==> src/rtl/serdes_link_pkg.sv <==
// Link-layer constants shared by the transmit framer and the receive-side aligner:
// control nibbles, training pattern, link state encoding and the frame check nibble.
package serdes_link_pkg;

   localparam logic [3:0] SOF_NIB  = 4'h6;
   localparam logic [3:0] IDLE_NIB = 4'hA;

   // Training pattern, first nibble in the top position
   localparam logic [15:0] TRAIN_TBL = 16'hF0C3;

   typedef enum logic [2:0] {
      ST_DOWN,
      ST_TRAIN,
      ST_IDLE,
      ST_SOF,
      ST_DATA,
      ST_CHK
   } link_state_e;

   function automatic logic [3:0] train_nibble(input logic [1:0] idx);
      logic [3:0] nib;
      case (idx)
         2'd0:    nib = TRAIN_TBL[15:12];
         2'd1:    nib = TRAIN_TBL[11:8];
         2'd2:    nib = TRAIN_TBL[7:4];
         default: nib = TRAIN_TBL[3:0];
      endcase
      return nib;
   endfunction

   function automatic logic [3:0] chk_nibble(input logic [15:0] w);
      return w[15:12] ^ w[11:8] ^ w[7:4] ^ w[3:0];
   endfunction

endpackage

==> src/rtl/serdes_tx_framer.sv <==
// Transmit framer: trains the link, then wraps 16-bit words as SOF + 4 data nibbles + XOR check.
// One nibble per sclk, all outputs registered; back-to-back words run at one frame per 6 cycles.
module serdes_tx_framer
   import serdes_link_pkg::*;
#(
   parameter int TRAIN_LEN = 256
) (
   input  logic        sclk,
   input  logic        reset,
   input  logic        tx_start,
   input  logic        train,
   input  logic [15:0] din,
   input  logic        din_valid,
   output logic        din_ready,
   output logic [3:0]  txd,
   output logic        tx_ready
);

   localparam int             CW       = $clog2(TRAIN_LEN);
   localparam logic [CW-1:0]  CNT_LAST = CW'(TRAIN_LEN - 1);
   localparam logic [CW-1:0]  CNT_WRAP = CW'(TRAIN_LEN - 4);

   logic [1:0]    rst_sync_q, rst_sync_d;
   logic          rst_int;

   link_state_e   state_q, state_d;
   logic [CW-1:0] cnt_q, cnt_d;
   logic [15:0]   data_q, data_d;
   logic          train_pend_q, train_pend_d;
   logic [3:0]    txd_q, txd_d;
   logic          tx_ready_q, tx_ready_d;
   logic          din_ready_q, din_ready_d;
   logic          xfer;

   // Reset asserts immediately, releases two sclk edges later
   always_comb rst_sync_d = {rst_sync_q[0], 1'b0};

   always_ff @(posedge sclk or posedge reset) begin
      if (reset) rst_sync_q <= 2'b11;
      else       rst_sync_q <= rst_sync_d;
   end

   assign rst_int = rst_sync_q[1];
   assign xfer    = din_valid & din_ready_q;

   always_comb begin
      state_d      = state_q;
      cnt_d        = cnt_q;
      data_d       = data_q;
      // A train request seen mid-frame is remembered until the frame ends
      train_pend_d = train_pend_q | train;

      if (!tx_start) begin
         state_d      = ST_DOWN;
         cnt_d        = '0;
         train_pend_d = 1'b0;
      end else begin
         case (state_q)
            ST_DOWN: begin
               state_d      = ST_TRAIN;
               cnt_d        = '0;
               train_pend_d = 1'b0;
            end
            ST_TRAIN: begin
               train_pend_d = 1'b0;
               if (cnt_q == CNT_LAST && cnt_q[1:0] == 2'b11 && !train) begin
                  state_d = ST_IDLE;
                  cnt_d   = '0;
               end else if (cnt_q == CNT_LAST) begin
                  // Hold in the last pattern group so the nibble sequence keeps cycling
                  cnt_d = CNT_WRAP;
               end else begin
                  cnt_d = cnt_q + CW'(1);
               end
            end
            ST_IDLE, ST_CHK: begin
               if (xfer) begin
                  state_d = ST_SOF;
                  data_d  = din;
               end else if (train_pend_q || train) begin
                  state_d      = ST_TRAIN;
                  cnt_d        = '0;
                  train_pend_d = 1'b0;
               end else begin
                  state_d = ST_IDLE;
               end
            end
            ST_SOF: begin
               state_d = ST_DATA;
               cnt_d   = '0;
            end
            ST_DATA: begin
               if (cnt_q[1:0] == 2'b11) state_d = ST_CHK;
               cnt_d = cnt_q + CW'(1);
            end
            default: begin
               state_d = ST_DOWN;
               cnt_d   = '0;
            end
         endcase
      end

      // Outputs are precomputed from the next state so they register alongside it
      txd_d = 4'h0;
      case (state_d)
         ST_TRAIN: txd_d = train_nibble(cnt_d[1:0]);
         ST_IDLE:  txd_d = IDLE_NIB;
         ST_SOF:   txd_d = SOF_NIB;
         ST_DATA: begin
            case (cnt_d[1:0])
               2'd0:    txd_d = data_d[15:12];
               2'd1:    txd_d = data_d[11:8];
               2'd2:    txd_d = data_d[7:4];
               default: txd_d = data_d[3:0];
            endcase
         end
         ST_CHK:   txd_d = chk_nibble(data_d);
         default:  txd_d = 4'h0;
      endcase

      tx_ready_d  = (state_d != ST_DOWN) && (state_d != ST_TRAIN);
      din_ready_d = tx_start && !train_pend_d &&
                    ((state_d == ST_IDLE) || (state_d == ST_CHK));
   end

   always_ff @(posedge sclk or posedge rst_int) begin
      if (rst_int) begin
         state_q      <= ST_DOWN;
         cnt_q        <= '0;
         data_q       <= '0;
         train_pend_q <= 1'b0;
         txd_q        <= 4'h0;
         tx_ready_q   <= 1'b0;
         din_ready_q  <= 1'b0;
      end else begin
         state_q      <= state_d;
         cnt_q        <= cnt_d;
         data_q       <= data_d;
         train_pend_q <= train_pend_d;
         txd_q        <= txd_d;
         tx_ready_q   <= tx_ready_d;
         din_ready_q  <= din_ready_d;
      end
   end

   assign txd       = txd_q;
   assign tx_ready  = tx_ready_q;
   assign din_ready = din_ready_q;

endmodule

==> config.mk <==
export PLATFORM = ihp-sg13g2
export DESIGN_NAME = serdes_tx_framer
export DESIGN_NICKNAME = d
export VERILOG_FILES = /design/src/rtl/serdes_link_pkg.sv /design/src/rtl/serdes_tx_framer.sv
export SDC_FILE = /design/constraint.sdc
export NUM_CORES = 1
export LEC_CHECK = 0
export BUFFER_PORTS_ARGS = -buffer_cell sg13g2_buf_4
export CAP_MARGIN = 20
export CORE_MARGIN = 20
export CORE_UTILIZATION = 25
export CTS_CLUSTER_DIAMETER = 30
export DETAILED_ROUTE_END_ITERATION = 10
export PLACE_DENSITY = 0.45
export RECOVER_POWER = 25
export SKIP_CTS_REPAIR_TIMING = 1
export SYNTH_ARGS = -nofsm -noshare
export SYNTH_HDL_FRONTEND = slang
export SYNTH_SLANG_ARGS = --single-unit
==> constraint.sdc <==
create_clock -name sclk -period 1.5 [get_ports sclk]
set_clock_uncertainty 0.15 [all_clocks]
set_input_delay 0.3 -clock sclk [delete_from_list [all_inputs] [get_ports sclk]]
set_output_delay 0.3 -clock sclk [all_outputs]
set_load 0.01 [all_outputs]
==> metrics.txt, run 1 <==
Metal4 WL=around 500 um; P&R area growth vs syn=37.2%; die width=approximately 180 um; CTS tree=done; share of layout cells above drive strength 1=20.0%; Critical Path RT=1.44 ns; Compound-Gate Fraction of Synth Area=between 10% and 20%; Avg Synthesized Cell Area=15.1 um2; Area contributors post-synth=dfrbpq_1 (37%), o21ai_1 (5.5%), xnor2_1 (4.6%); Buf/Inv on CP=3; Final Hold Fails=0; clk slew on worst S/H paths=0.05 ns; RR Endpoint=txd[3]$_DFF_PP0_; Post-DRT Antenna Nets=0; Critical Path Sink Type=flip-flop; crit path DAT=~1.5 ns; via count=2996; routed vias/inst=roughly 6; Placed Instances=roughly 460; core area=18200 um2; Syn Std Cell Area=4760 um2; Post-layout nets=518; first-pass GRT wire length=19000 um; delay-heaviest family, CP=compound AO/OA/AOI/OAI gates; Critical path origin=state_q[1]$_DFF_PP0_; post-route insts no fill=499; Max FO, Critical Path=5; Top FF cell, synth=dfrbpq_1; wire length per cell=between 20 and 30 um; clock root cell=buf_4; largest net degree at the start of global routing=9; routed length on Metal2=6350 um; outcome=complete, but fails checks; max layer used=Metal4; Metal3 routed wirelength=5790 um; IO Port Bufs=26; max-fanout violation count=0; Total GRT Usage=5.37%; Sink Count=36; actual slew at the worst max-slew pin=0.276 ns; syn_nets=337; Slowest-stage cell, CP=a221oi_1; H-tree Lvls=3; TNS Setup=-0.0961 ns; failing checks=negative setup slack; worst stage delay on the critical path=0.24 ns; most frequent cells in the layout=buf_1 (129), buf_4 (42), dfrbpq_1 (31), o21ai_1 (29), nor2_1 (21); DPL Wire Length=9990 um; hold depth=0; fin worst setup slack=-0.0411 ns; grt total ovfl=0; Ys Warns=1; Die Y=178 um; main combinational cell family by area after synthesis=simple AND/OR/NAND/NOR gates; initial antenna violation count=0; FMAX=0.649 GHz; DRC viols=0; Antenna diodes=0; mux share of post-synthesis cell area=about 2.3%; worst min path class=flip-flop to flip-flop; WS Path Type=flip-flop to flip-flop; utilization after layout=35.8%; peak supply drop=4540 uV; final critical-path required period=1.54 ns; FF-to-FF Start=state_q[1]$_DFF_PP0_; period utilisation layout=103%; post-synthesis simple-gate area fraction=30.0%; leak pwr=758 nW; Seq cells post-synth=36; final total power=2.01 mW; count of final setup violators=4; Initial Util=a little over a quarter; row count=35; Hold EP=rst_sync_q[1]$_DFF_PP1_; Die ar.=31700 um2; Top Ports=27; library cells used by synthesis=38; crit start category=flip-flop; iteration-0 DRC count of the detailed router=170; Hold Startpoint=rst_sync_q[0]$_DFF_PP1_; slew margin rel.=around nine tenths; CP cell instances=buf_8 > nand2b_2 > buf_1 > buf_2 > nor3_1 > a221oi_1 > a22oi_1 > o21ai_1 > nand4_1; RSZ-0062 raised after global routing=true; most common cell after layout, fill and taps aside=buf_1; Bufs on Longest Clock Path=2; share of Yosys cell area claimed by the top area cell type=37.1%; worst hold slack=0.0479 ns; Mapped Cells=316; Seq/Total Area, Yosys=37.1%; Filler cells=1215; Worst-Skew Late Latency=0.23 ns; n_taps=0; vias in the first global route=2998; Power per Cell Area=308 nW/um2; Num CTS Buffers=9; DR pass1 iterations=4; routability-driven placement congestion ratio=roughly 0.49; Final Max Slew Viols=0; reg2reg setup slack=-0.04 ns; XOR/XNOR share of the synthesized area=4.88%; max-cap violation count=0; R2R cell count=9; area leader, netlist=dfrbpq_1; final wirelength=12600 um
area by class of cell:
type / instances / area [um2] / area share [%]
inverter: 13 / 76.2 / 1.17
sequential: 36 / 1770 / 27.1
clock buffer: 9 / 131 / 2.00
tie: 1 / 7.26 / 0.111
clock inverter: 4 / 21.8 / 0.333
multi-input combinational: 249 / 2770 / 42.5
timing repair buffer: 187 / 1750 / 26.8
sequential cells by signal, indices dropped and copies added, names as in the netlist:
register,flops
txd,4
cnt_q,8
state_q,3
din_ready,1
data_q,16
train_pend_q,1
rst_sync_q,2
tx_ready,1
power breakdown:
group / switching, mW / total [mW] / internal (mW)
registers: 0.00764 / 1.31 / 1.31
logic: 0.119 / 0.233 / 0.114
clock network: 0.238 / 0.467 / 0.228
total: 0.365 / 2.01 / 1.65
Yosys cell counts (4+ instances only):
library cell,instances
a22oi_1,6
xnor2_1,15
nor3_1,22
nand2_1,11
o21ai_1,29
dfrbpq_1,36
mux2_1,4
a21oi_1,20
nand4_1,10
or4_1,4
nand3b_1,4
nor4_1,8
nand2b_1,10
and2_1,8
nand3_1,15
a221oi_1,12
a21o_1,14
buf_8,7
or2_1,5
buf_1,4
and3_1,4
nor2_1,23
or3_1,9
inv_1,12
routing by layer:
| metal | vias to the layer above | GRT usage, % |
|---|---|---|
| Metal1 | 1554 | - |
| Metal2 | 1354 | 12.5 |
| Metal3 | 88 | 9.35 |
| Metal4 | 0 | 0 |
| Metal5 | - | 0 |
worst max-delay path by stage:
| stage | to | slack [ns] | depth (start not counted) |
|---|---|---|---|
| finish | txd[3]$_DFF_PP0_ | -0.04 | 9 |
| global route | txd[1]$_DFF_PP0_ | -0.12 | 10 |
| CTS | txd[1]$_DFF_PP0_ | -0.19 | 7 |
| detailed placement | txd[1]$_DFF_PP0_ | -0.18 | 7 |
| global placement | txd[1]$_DFF_PP0_ | -0.18 | 7 |
| floorplan | txd[1]$_DFF_PP0_ | 0.001 | 8 |
through the flow:
| step | worst slack, ns | instance area, um2 |
|---|---|---|
| 2_1_floorplan | 0.00104 | 4760 |
| 3_3_place_gp | -0.182 | 5900 |
| 3_5_place_dp | -0.180 | 5900 |
| 4_1_cts | -0.193 | 6060 |
| 5_1_grt | -0.122 | 6530 |
| 6_report | -0.0411 | 6530 |
kinds of logic (layout without fill, tap and decap cells):
| kind of cell | after synthesis | in the layout |
|---|---|---|
| other cells | 1 | 1 |
| buf+inv | 30 | 213 |
| flops | 36 | 36 |
| simple gates | 146 | 146 |
| mux | 5 | 5 |
| compound gates | 82 | 82 |
| xor+xnor | 16 | 16 |
(Power assumes the default switching activity.)
==> run 2: changes to the inputs <==
--- a/config.mk
+++ b/config.mk
@@ -8,10 +8,10 @@
 export BUFFER_PORTS_ARGS = -buffer_cell sg13g2_buf_4
 export CAP_MARGIN = 20
 export CORE_MARGIN = 20
-export CORE_UTILIZATION = 25
+export CORE_UTILIZATION = 30
 export CTS_CLUSTER_DIAMETER = 30
 export DETAILED_ROUTE_END_ITERATION = 10
-export PLACE_DENSITY = 0.45
+export PLACE_DENSITY = 0.52
 export RECOVER_POWER = 25
 export SKIP_CTS_REPAIR_TIMING = 1
 export SYNTH_ARGS = -nofsm -noshare
==> metrics.txt, run 2 (synthesis results as in run 1) <==
core area=15200 um2 (was 18200 um2); Die ar.=27500 um2 (was 31700 um2); WS Path Type=flip-flop to flip-flop (unchanged); Antenna diodes=0 (unchanged); FMAX=0.656 GHz (was 0.649 GHz); Num CTS Buffers=9 (unchanged); TNS Setup=-0.0426 ns (was -0.0961 ns); crit path DAT=1.49 ns (was 1.48 ns); max-fanout violation count=0 (unchanged); post-route insts no fill=492 (was 499); cell count along the critical path=7 (was 9); via count=2906 (was 2996); Post-DRT Antenna Nets=0 (unchanged); IO Port Bufs=26 (unchanged); wire length per cell=24.0 um (was 25.3 um); n_taps=0 (unchanged); final critical-path required period=1.52 ns (was 1.54 ns); DRC viols=0 (unchanged); fin worst setup slack=-0.0248 ns (was -0.0411 ns); Slowest-stage cell, CP=mux4_1 (was a221oi_1); Hold Startpoint=rst_sync_q[0]$_DFF_PP1_ (unchanged); slew margin rel.=88.6% (was 89.0%); Die Y=166 um (was 178 um); DPL Wire Length=9570 um (was 9990 um); routability-driven placement congestion ratio=0.497 (was 0.485); peak supply drop=5460 uV (was 4540 uV); Critical Path RT=1.46 ns (was 1.44 ns); final wirelength=11800 um (was 12600 um); H-tree Lvls=3 (unchanged); Top Ports=27 (unchanged); most frequent cells in the layout=buf_1 (127), buf_4 (40), dfrbpq_1 (33), o21ai_1 (29), nor2_1 (23) (was buf_1 (129), buf_4 (42), dfrbpq_1 (31), o21ai_1 (29), nor2_1 (21)); crit start category=flip-flop (unchanged); Max FO, Critical Path=7 (was 5); RR Endpoint=txd[1]$_DFF_PP0_ (was txd[3]$_DFF_PP0_); FF-to-FF Start=state_q[0]$_DFF_PP0_ (was state_q[1]$_DFF_PP0_); clock root cell=buf_4 (unchanged); iteration-0 DRC count of the detailed router=109 (was 170); vias in the first global route=2965 (was 2998); largest reg by FF count=data_q (unchanged); routed vias/inst=5.91 (was 6.00); delay-heaviest family, CP=multiplexers (was compound AO/OA/AOI/OAI gates); Post-layout nets=511 (was 518); CP cell instances=buf_2 > inv_4 > mux2_2 > nor2_2 > mux4_1 > a221oi_1 > nand3_1 (was buf_8 > nand2b_2 > buf_1 > buf_2 > nor3_1 > a221oi_1 > a22oi_1 > o21ai_1 > nand4_1); Final Max Slew Viols=0 (unchanged); Power per Cell Area=315 nW/um2 (was 308 nW/um2); actual slew at the worst max-slew pin=0.286 ns (was 0.276 ns); reg2reg setup slack=-0.02 ns (was -0.04 ns); Critical Path Sink Type=flip-flop (unchanged); Total GRT Usage=5.80% (was 5.37%); R2R cell count=7 (was 9); utilization after layout=41.9% (was 35.8%); first-pass GRT wire length=18300 um (was 19000 um); count of final setup violators=3 (was 4); worst stage delay on the critical path=0.27 ns (was 0.24 ns); largest net degree at the start of global routing=9 (unchanged); Filler cells=1012 (was 1215); Placed Instances=466 (was 457); Initial Util=31.3% (was 26.1%); hold depth=0 (unchanged); worst min path class=flip-flop to flip-flop (unchanged); share of layout cells above drive strength 1=16.7% (was 20.0%); die width=166 um (was 178 um); clk slew on worst S/H paths=0.05 ns (about the same); RSZ-0062 raised after global routing=true (unchanged); Bufs on Longest Clock Path=2 (unchanged); grt total ovfl=0 (unchanged); DR pass1 iterations=4 (unchanged); Worst-Skew Late Latency=0.24 ns (was 0.23 ns); outcome=complete, but fails checks (unchanged); failing checks=negative setup slack (unchanged); P&R area growth vs syn=33.8% (was 37.2%); register area=1770 um2 (about the same); max-cap violation count=0 (unchanged); Final Hold Fails=0 (unchanged); period utilisation layout=102% (was 103%); max reg flops=16 (unchanged); Sink Count=36 (unchanged); most common cell after layout, fill and taps aside=buf_1 (unchanged); leak pwr=574 nW (was 758 nW); row count=32 (was 35); Hold EP=rst_sync_q[1]$_DFF_PP1_ (unchanged); area of the multi-input gates=2680 um2 (was 2770 um2); Buf/Inv on CP=2 (was 3); initial antenna violation count=0 (unchanged); CTS tree=done (unchanged)
## run 2: worst max path at each step
stage / start / endpoint / slack [ns]
2_1_floorplan: tx_start / txd[1]$_DFF_PP0_ / 0.001
3_3_place_gp: din_valid / txd[1]$_DFF_PP0_ / -0.14
3_5_place_dp: state_q[0]$_DFF_PP0_ / txd[1]$_DFF_PP0_ / -0.17
4_1_cts: state_q[0]$_DFF_PP0_ / txd[1]$_DFF_PP0_ / -0.18
5_1_grt: state_q[0]$_DFF_PP0_ / txd[1]$_DFF_PP0_ / -0.14
6_report: state_q[0]$_DFF_PP0_ / txd[1]$_DFF_PP0_ / -0.02
## run 2: power breakdown
| group | switching (mW) | internal (mW) |
|---|---|---|
| clock network | 0.241 | 0.228 |
| registers | 0.00891 | 1.31 |
| logic | 0.111 | 0.110 |
| total | 0.361 | 1.64 |
## run 2: cell type report
class                      count  area share, %
clock buffer                   9           2.05
clock inverter                 4          0.342
inverter                      13           1.20
multi-input combinational    249           42.1
sequential                    36           27.8
tie                            1          0.114
timing repair buffer         180           26.4
## run 2: per-stage QoR
step / setup WS (ns) / instance area (um2) / power, mW / hold slack (ns)
floorplan: 0.00104 / 4760 / 1.43 / 0.0336
global placement: -0.140 / 6020 / 1.54 / 0.0349
detailed placement: -0.174 / 6020 / 1.54 / 0.0342
CTS: -0.182 / 6180 / 2.01 / 0.0453
global route: -0.144 / 6370 / 2.09 / 0.0571
finish: -0.0248 / 6370 / 2.01 / 0.0450
## run 2: routing by layer
metal / vias up / routed length (um) / part of all wire [%] / GRT usage [%]
Metal2: 1326 / 6190 / 52 / 13.9
Metal4: 0 / 260 / 2.2 / 0
Metal5: - / 0 / 0 / 0
Metal3: 44 / 5350 / 45 / 9.73
Metal1: 1536 / - / - / -
==> run 3: changes to the inputs <==
==> constraint.sdc (replaced) <==
create_clock -name sclk -period 1.5 [get_ports sclk]
set_clock_uncertainty 0.15 [all_clocks]
set_input_delay 0.3 -clock sclk [delete_from_list [all_inputs] [get_ports sclk]]
set_output_delay 0.3 -clock sclk [all_outputs]
set_load 0.02 [all_outputs]
==> metrics.txt, run 3 (synthesis results as in run 1) <==
clock root cell=buf_4 (unchanged); Post-layout nets=507 (was 511); Placed Instances=458 (was 466); worst stage delay on the critical path=0.21 ns (was 0.27 ns); Top Ports=27 (unchanged); wire length per cell=25.2 um (was 24.0 um); grt total ovfl=0 (unchanged); slew margin rel.=90.0% (was 88.6%); via count=2957 (was 2906); peak supply drop=5560 uV (was 5460 uV); worst min path class=flip-flop to flip-flop (unchanged); Max FO, Critical Path=5 (was 7); Bufs on Longest Clock Path=2 (unchanged); Final Hold Fails=0 (unchanged); routed vias/inst=6.06 (was 5.91); DPL Wire Length=9770 um (was 9570 um); Clk pwr share=23.8% (was 23.4%); P&R area growth vs syn=34.3% (was 33.8%); routed length on Metal2=6430 um (was 6190 um); count of final setup violators=2 (was 3); final critical-path required period=1.52 ns (about the same); Worst-Skew Late Latency=0.23 ns (was 0.24 ns); crit start category=flip-flop (unchanged); final total power=2.02 mW (was 2.01 mW); crit path DAT=1.47 ns (was 1.49 ns); vias in the first global route=3003 (was 2965); Filler cells=978 (was 1012); largest net degree at the start of global routing=9 (unchanged); final wirelength=12300 um (was 11800 um); leak pwr=579 nW (was 574 nW); outcome=complete, but fails checks (unchanged); CP cell instances=nand3b_1 > o21ai_1 > buf_2 > a21o_1 > buf_1 > a221oi_1 > o21ai_1 > nand4_1 (was buf_2 > inv_4 > mux2_2 > nor2_2 > mux4_1 > a221oi_1 > nand3_1); Initial Util=31.3% (unchanged); Critical Path RT=1.45 ns (was 1.46 ns); period utilisation layout=101% (was 102%); max-fanout violation count=0 (unchanged); Total GRT Usage=6.00% (was 5.80%); Num CTS Buffers=9 (unchanged); n_taps=0 (unchanged); worst hold slack=0.0489 ns (was 0.0450 ns); row count=32 (unchanged); CP dominant cell by count=o21ai_1; Slowest-stage cell, CP=dfrbpq_1 (was mux4_1); FMAX=0.659 GHz (was 0.656 GHz); Final Max Slew Viols=0 (unchanged); H-tree Lvls=3 (unchanged); first-pass GRT wire length=19100 um (was 18300 um); Die ar.=27500 um2 (unchanged); Metal4 WL=371 um (was 260 um); iteration-0 DRC count of the detailed router=172 (was 109); DR pass1 iterations=4 (unchanged); Power per Cell Area=316 nW/um2 (was 315 nW/um2); largest reg by FF count=data_q (unchanged); core area=15200 um2 (unchanged); failing checks=negative setup slack (unchanged); most common cell after layout, fill and taps aside=buf_1 (unchanged); Sink Count=36 (unchanged); initial antenna violation count=0 (unchanged); Int Pwr=1.64 mW (about the same); Antenna diodes=0 (unchanged); clk slew on worst S/H paths=0.05 ns (about the same); Die Y=166 um (unchanged); Metal3 routed wirelength=5480 um (was 5350 um); Post-DRT Antenna Nets=0 (unchanged); Seq pwr share=65.1% (was 65.6%); max reg flops=16 (unchanged); Sw Pwr=376 uW (was 361 uW); Sw Ratio=18.6% (was 18.0%); Buf/Inv on CP=2 (unchanged); fin worst setup slack=-0.0179 ns (was -0.0248 ns); max-cap violation count=0 (unchanged); CTS tree=done (unchanged); WS Path Type=flip-flop to flip-flop (unchanged); Critical Path Sink Type=flip-flop (unchanged); most frequent cells in the layout=buf_1 (120), buf_4 (39), dfrbpq_1 (33), o21ai_1 (29), nor2_1 (21) (was buf_1 (127), buf_4 (40), dfrbpq_1 (33), o21ai_1 (29), nor2_1 (23)); IO Port Bufs=26 (unchanged); post-route insts no fill=488 (was 492); routability-driven placement congestion ratio=0.501 (was 0.497); TNS Setup=-0.0195 ns (was -0.0426 ns); actual slew at the worst max-slew pin=0.251 ns (was 0.286 ns); share of layout cells above drive strength 1=19.5% (was 16.7%); die width=166 um (unchanged); RSZ-0062 raised after global routing=true (unchanged); delay-heaviest family, CP=compound AO/OA/AOI/OAI gates (was multiplexers); DRC viols=0 (unchanged); Logic pwr share=11.1% (was 11.0%)
==> run 3: power by group through the flow <==
| stage | logic [mW] | registers [mW] | clock network (mW) |
|---|---|---|---|
| after CTS | 0.202 | 1.31 | 0.496 |
| after detailed placement | 0.201 | 1.33 | 0 |
| after floorplan | 0.100 | 1.34 | 0 |
| after global routing | 0.244 | 1.31 | 0.531 |
| final | 0.223 | 1.31 | 0.480 |
| after global placement | 0.201 | 1.33 | 0 |
==> run 3: cell type report <==
cell class | count | area [um2] | area share, %
clock buffer | 9 | 131 | 2.04
clock inverter | 4 | 21.8 | 0.341
inverter | 13 | 78.0 | 1.22
multi-input combinational | 249 | 2750 | 43.0
sequential | 36 | 1770 | 27.7
tie | 1 | 7.26 | 0.114
timing repair buffer | 176 | 1630 | 25.6
==> run 3: path summary, 6_finish.rpt <==
path,from,slack (ns),depth (start not counted),end
max in group asynchronous,rst_sync_q[1]$_DFF_PP1_,0.48,2,cnt_q[2]$_DFFE_PP0P_
hold reg to reg,rst_sync_q[0]$_DFF_PP1_,0.05,0,rst_sync_q[1]$_DFF_PP1_
min in group asynchronous,rst_sync_q[1]$_DFF_PP1_,0.27,0,data_q[2]$_DFF_PP0_
setup / recovery,state_q[1]$_DFF_PP0_,-0.02,8,txd[0]$_DFF_PP0_
hold / removal,rst_sync_q[0]$_DFF_PP1_,0.05,0,rst_sync_q[1]$_DFF_PP1_
setup reg to reg,state_q[1]$_DFF_PP0_,-0.02,8,txd[0]$_DFF_PP0_
==> run 3: worst reg2reg max path: cells and delay by family (launching register included) <==
kind	cells	stage delay (ns)
buf+inv	2	0.26
compound gates	4	0.48
flops	1	0.21
simple gates	2	0.28
==> run 3: stage by stage <==
step / area, um2 / worst slack (ns) / utilization (%)
after floorplan: 4780 / 0.00378 / -
after global placement: 5910 / -0.0920 / 38.8
after detailed placement: 5910 / -0.115 / 38.8
after CTS: 6060 / -0.149 / 39.8
after global routing: 6390 / -0.0809 / 42.0
final: 6390 / -0.0179 / 42.0
==> run 3: metal layers <==
layer,global-route usage [%],vias to the layer above,share of wire [%]
Metal1,-,1530,-
Metal2,14.6,1361,52
Metal3,9.88,66,45
Metal4,0,0,3.0
Metal5,0,-,0
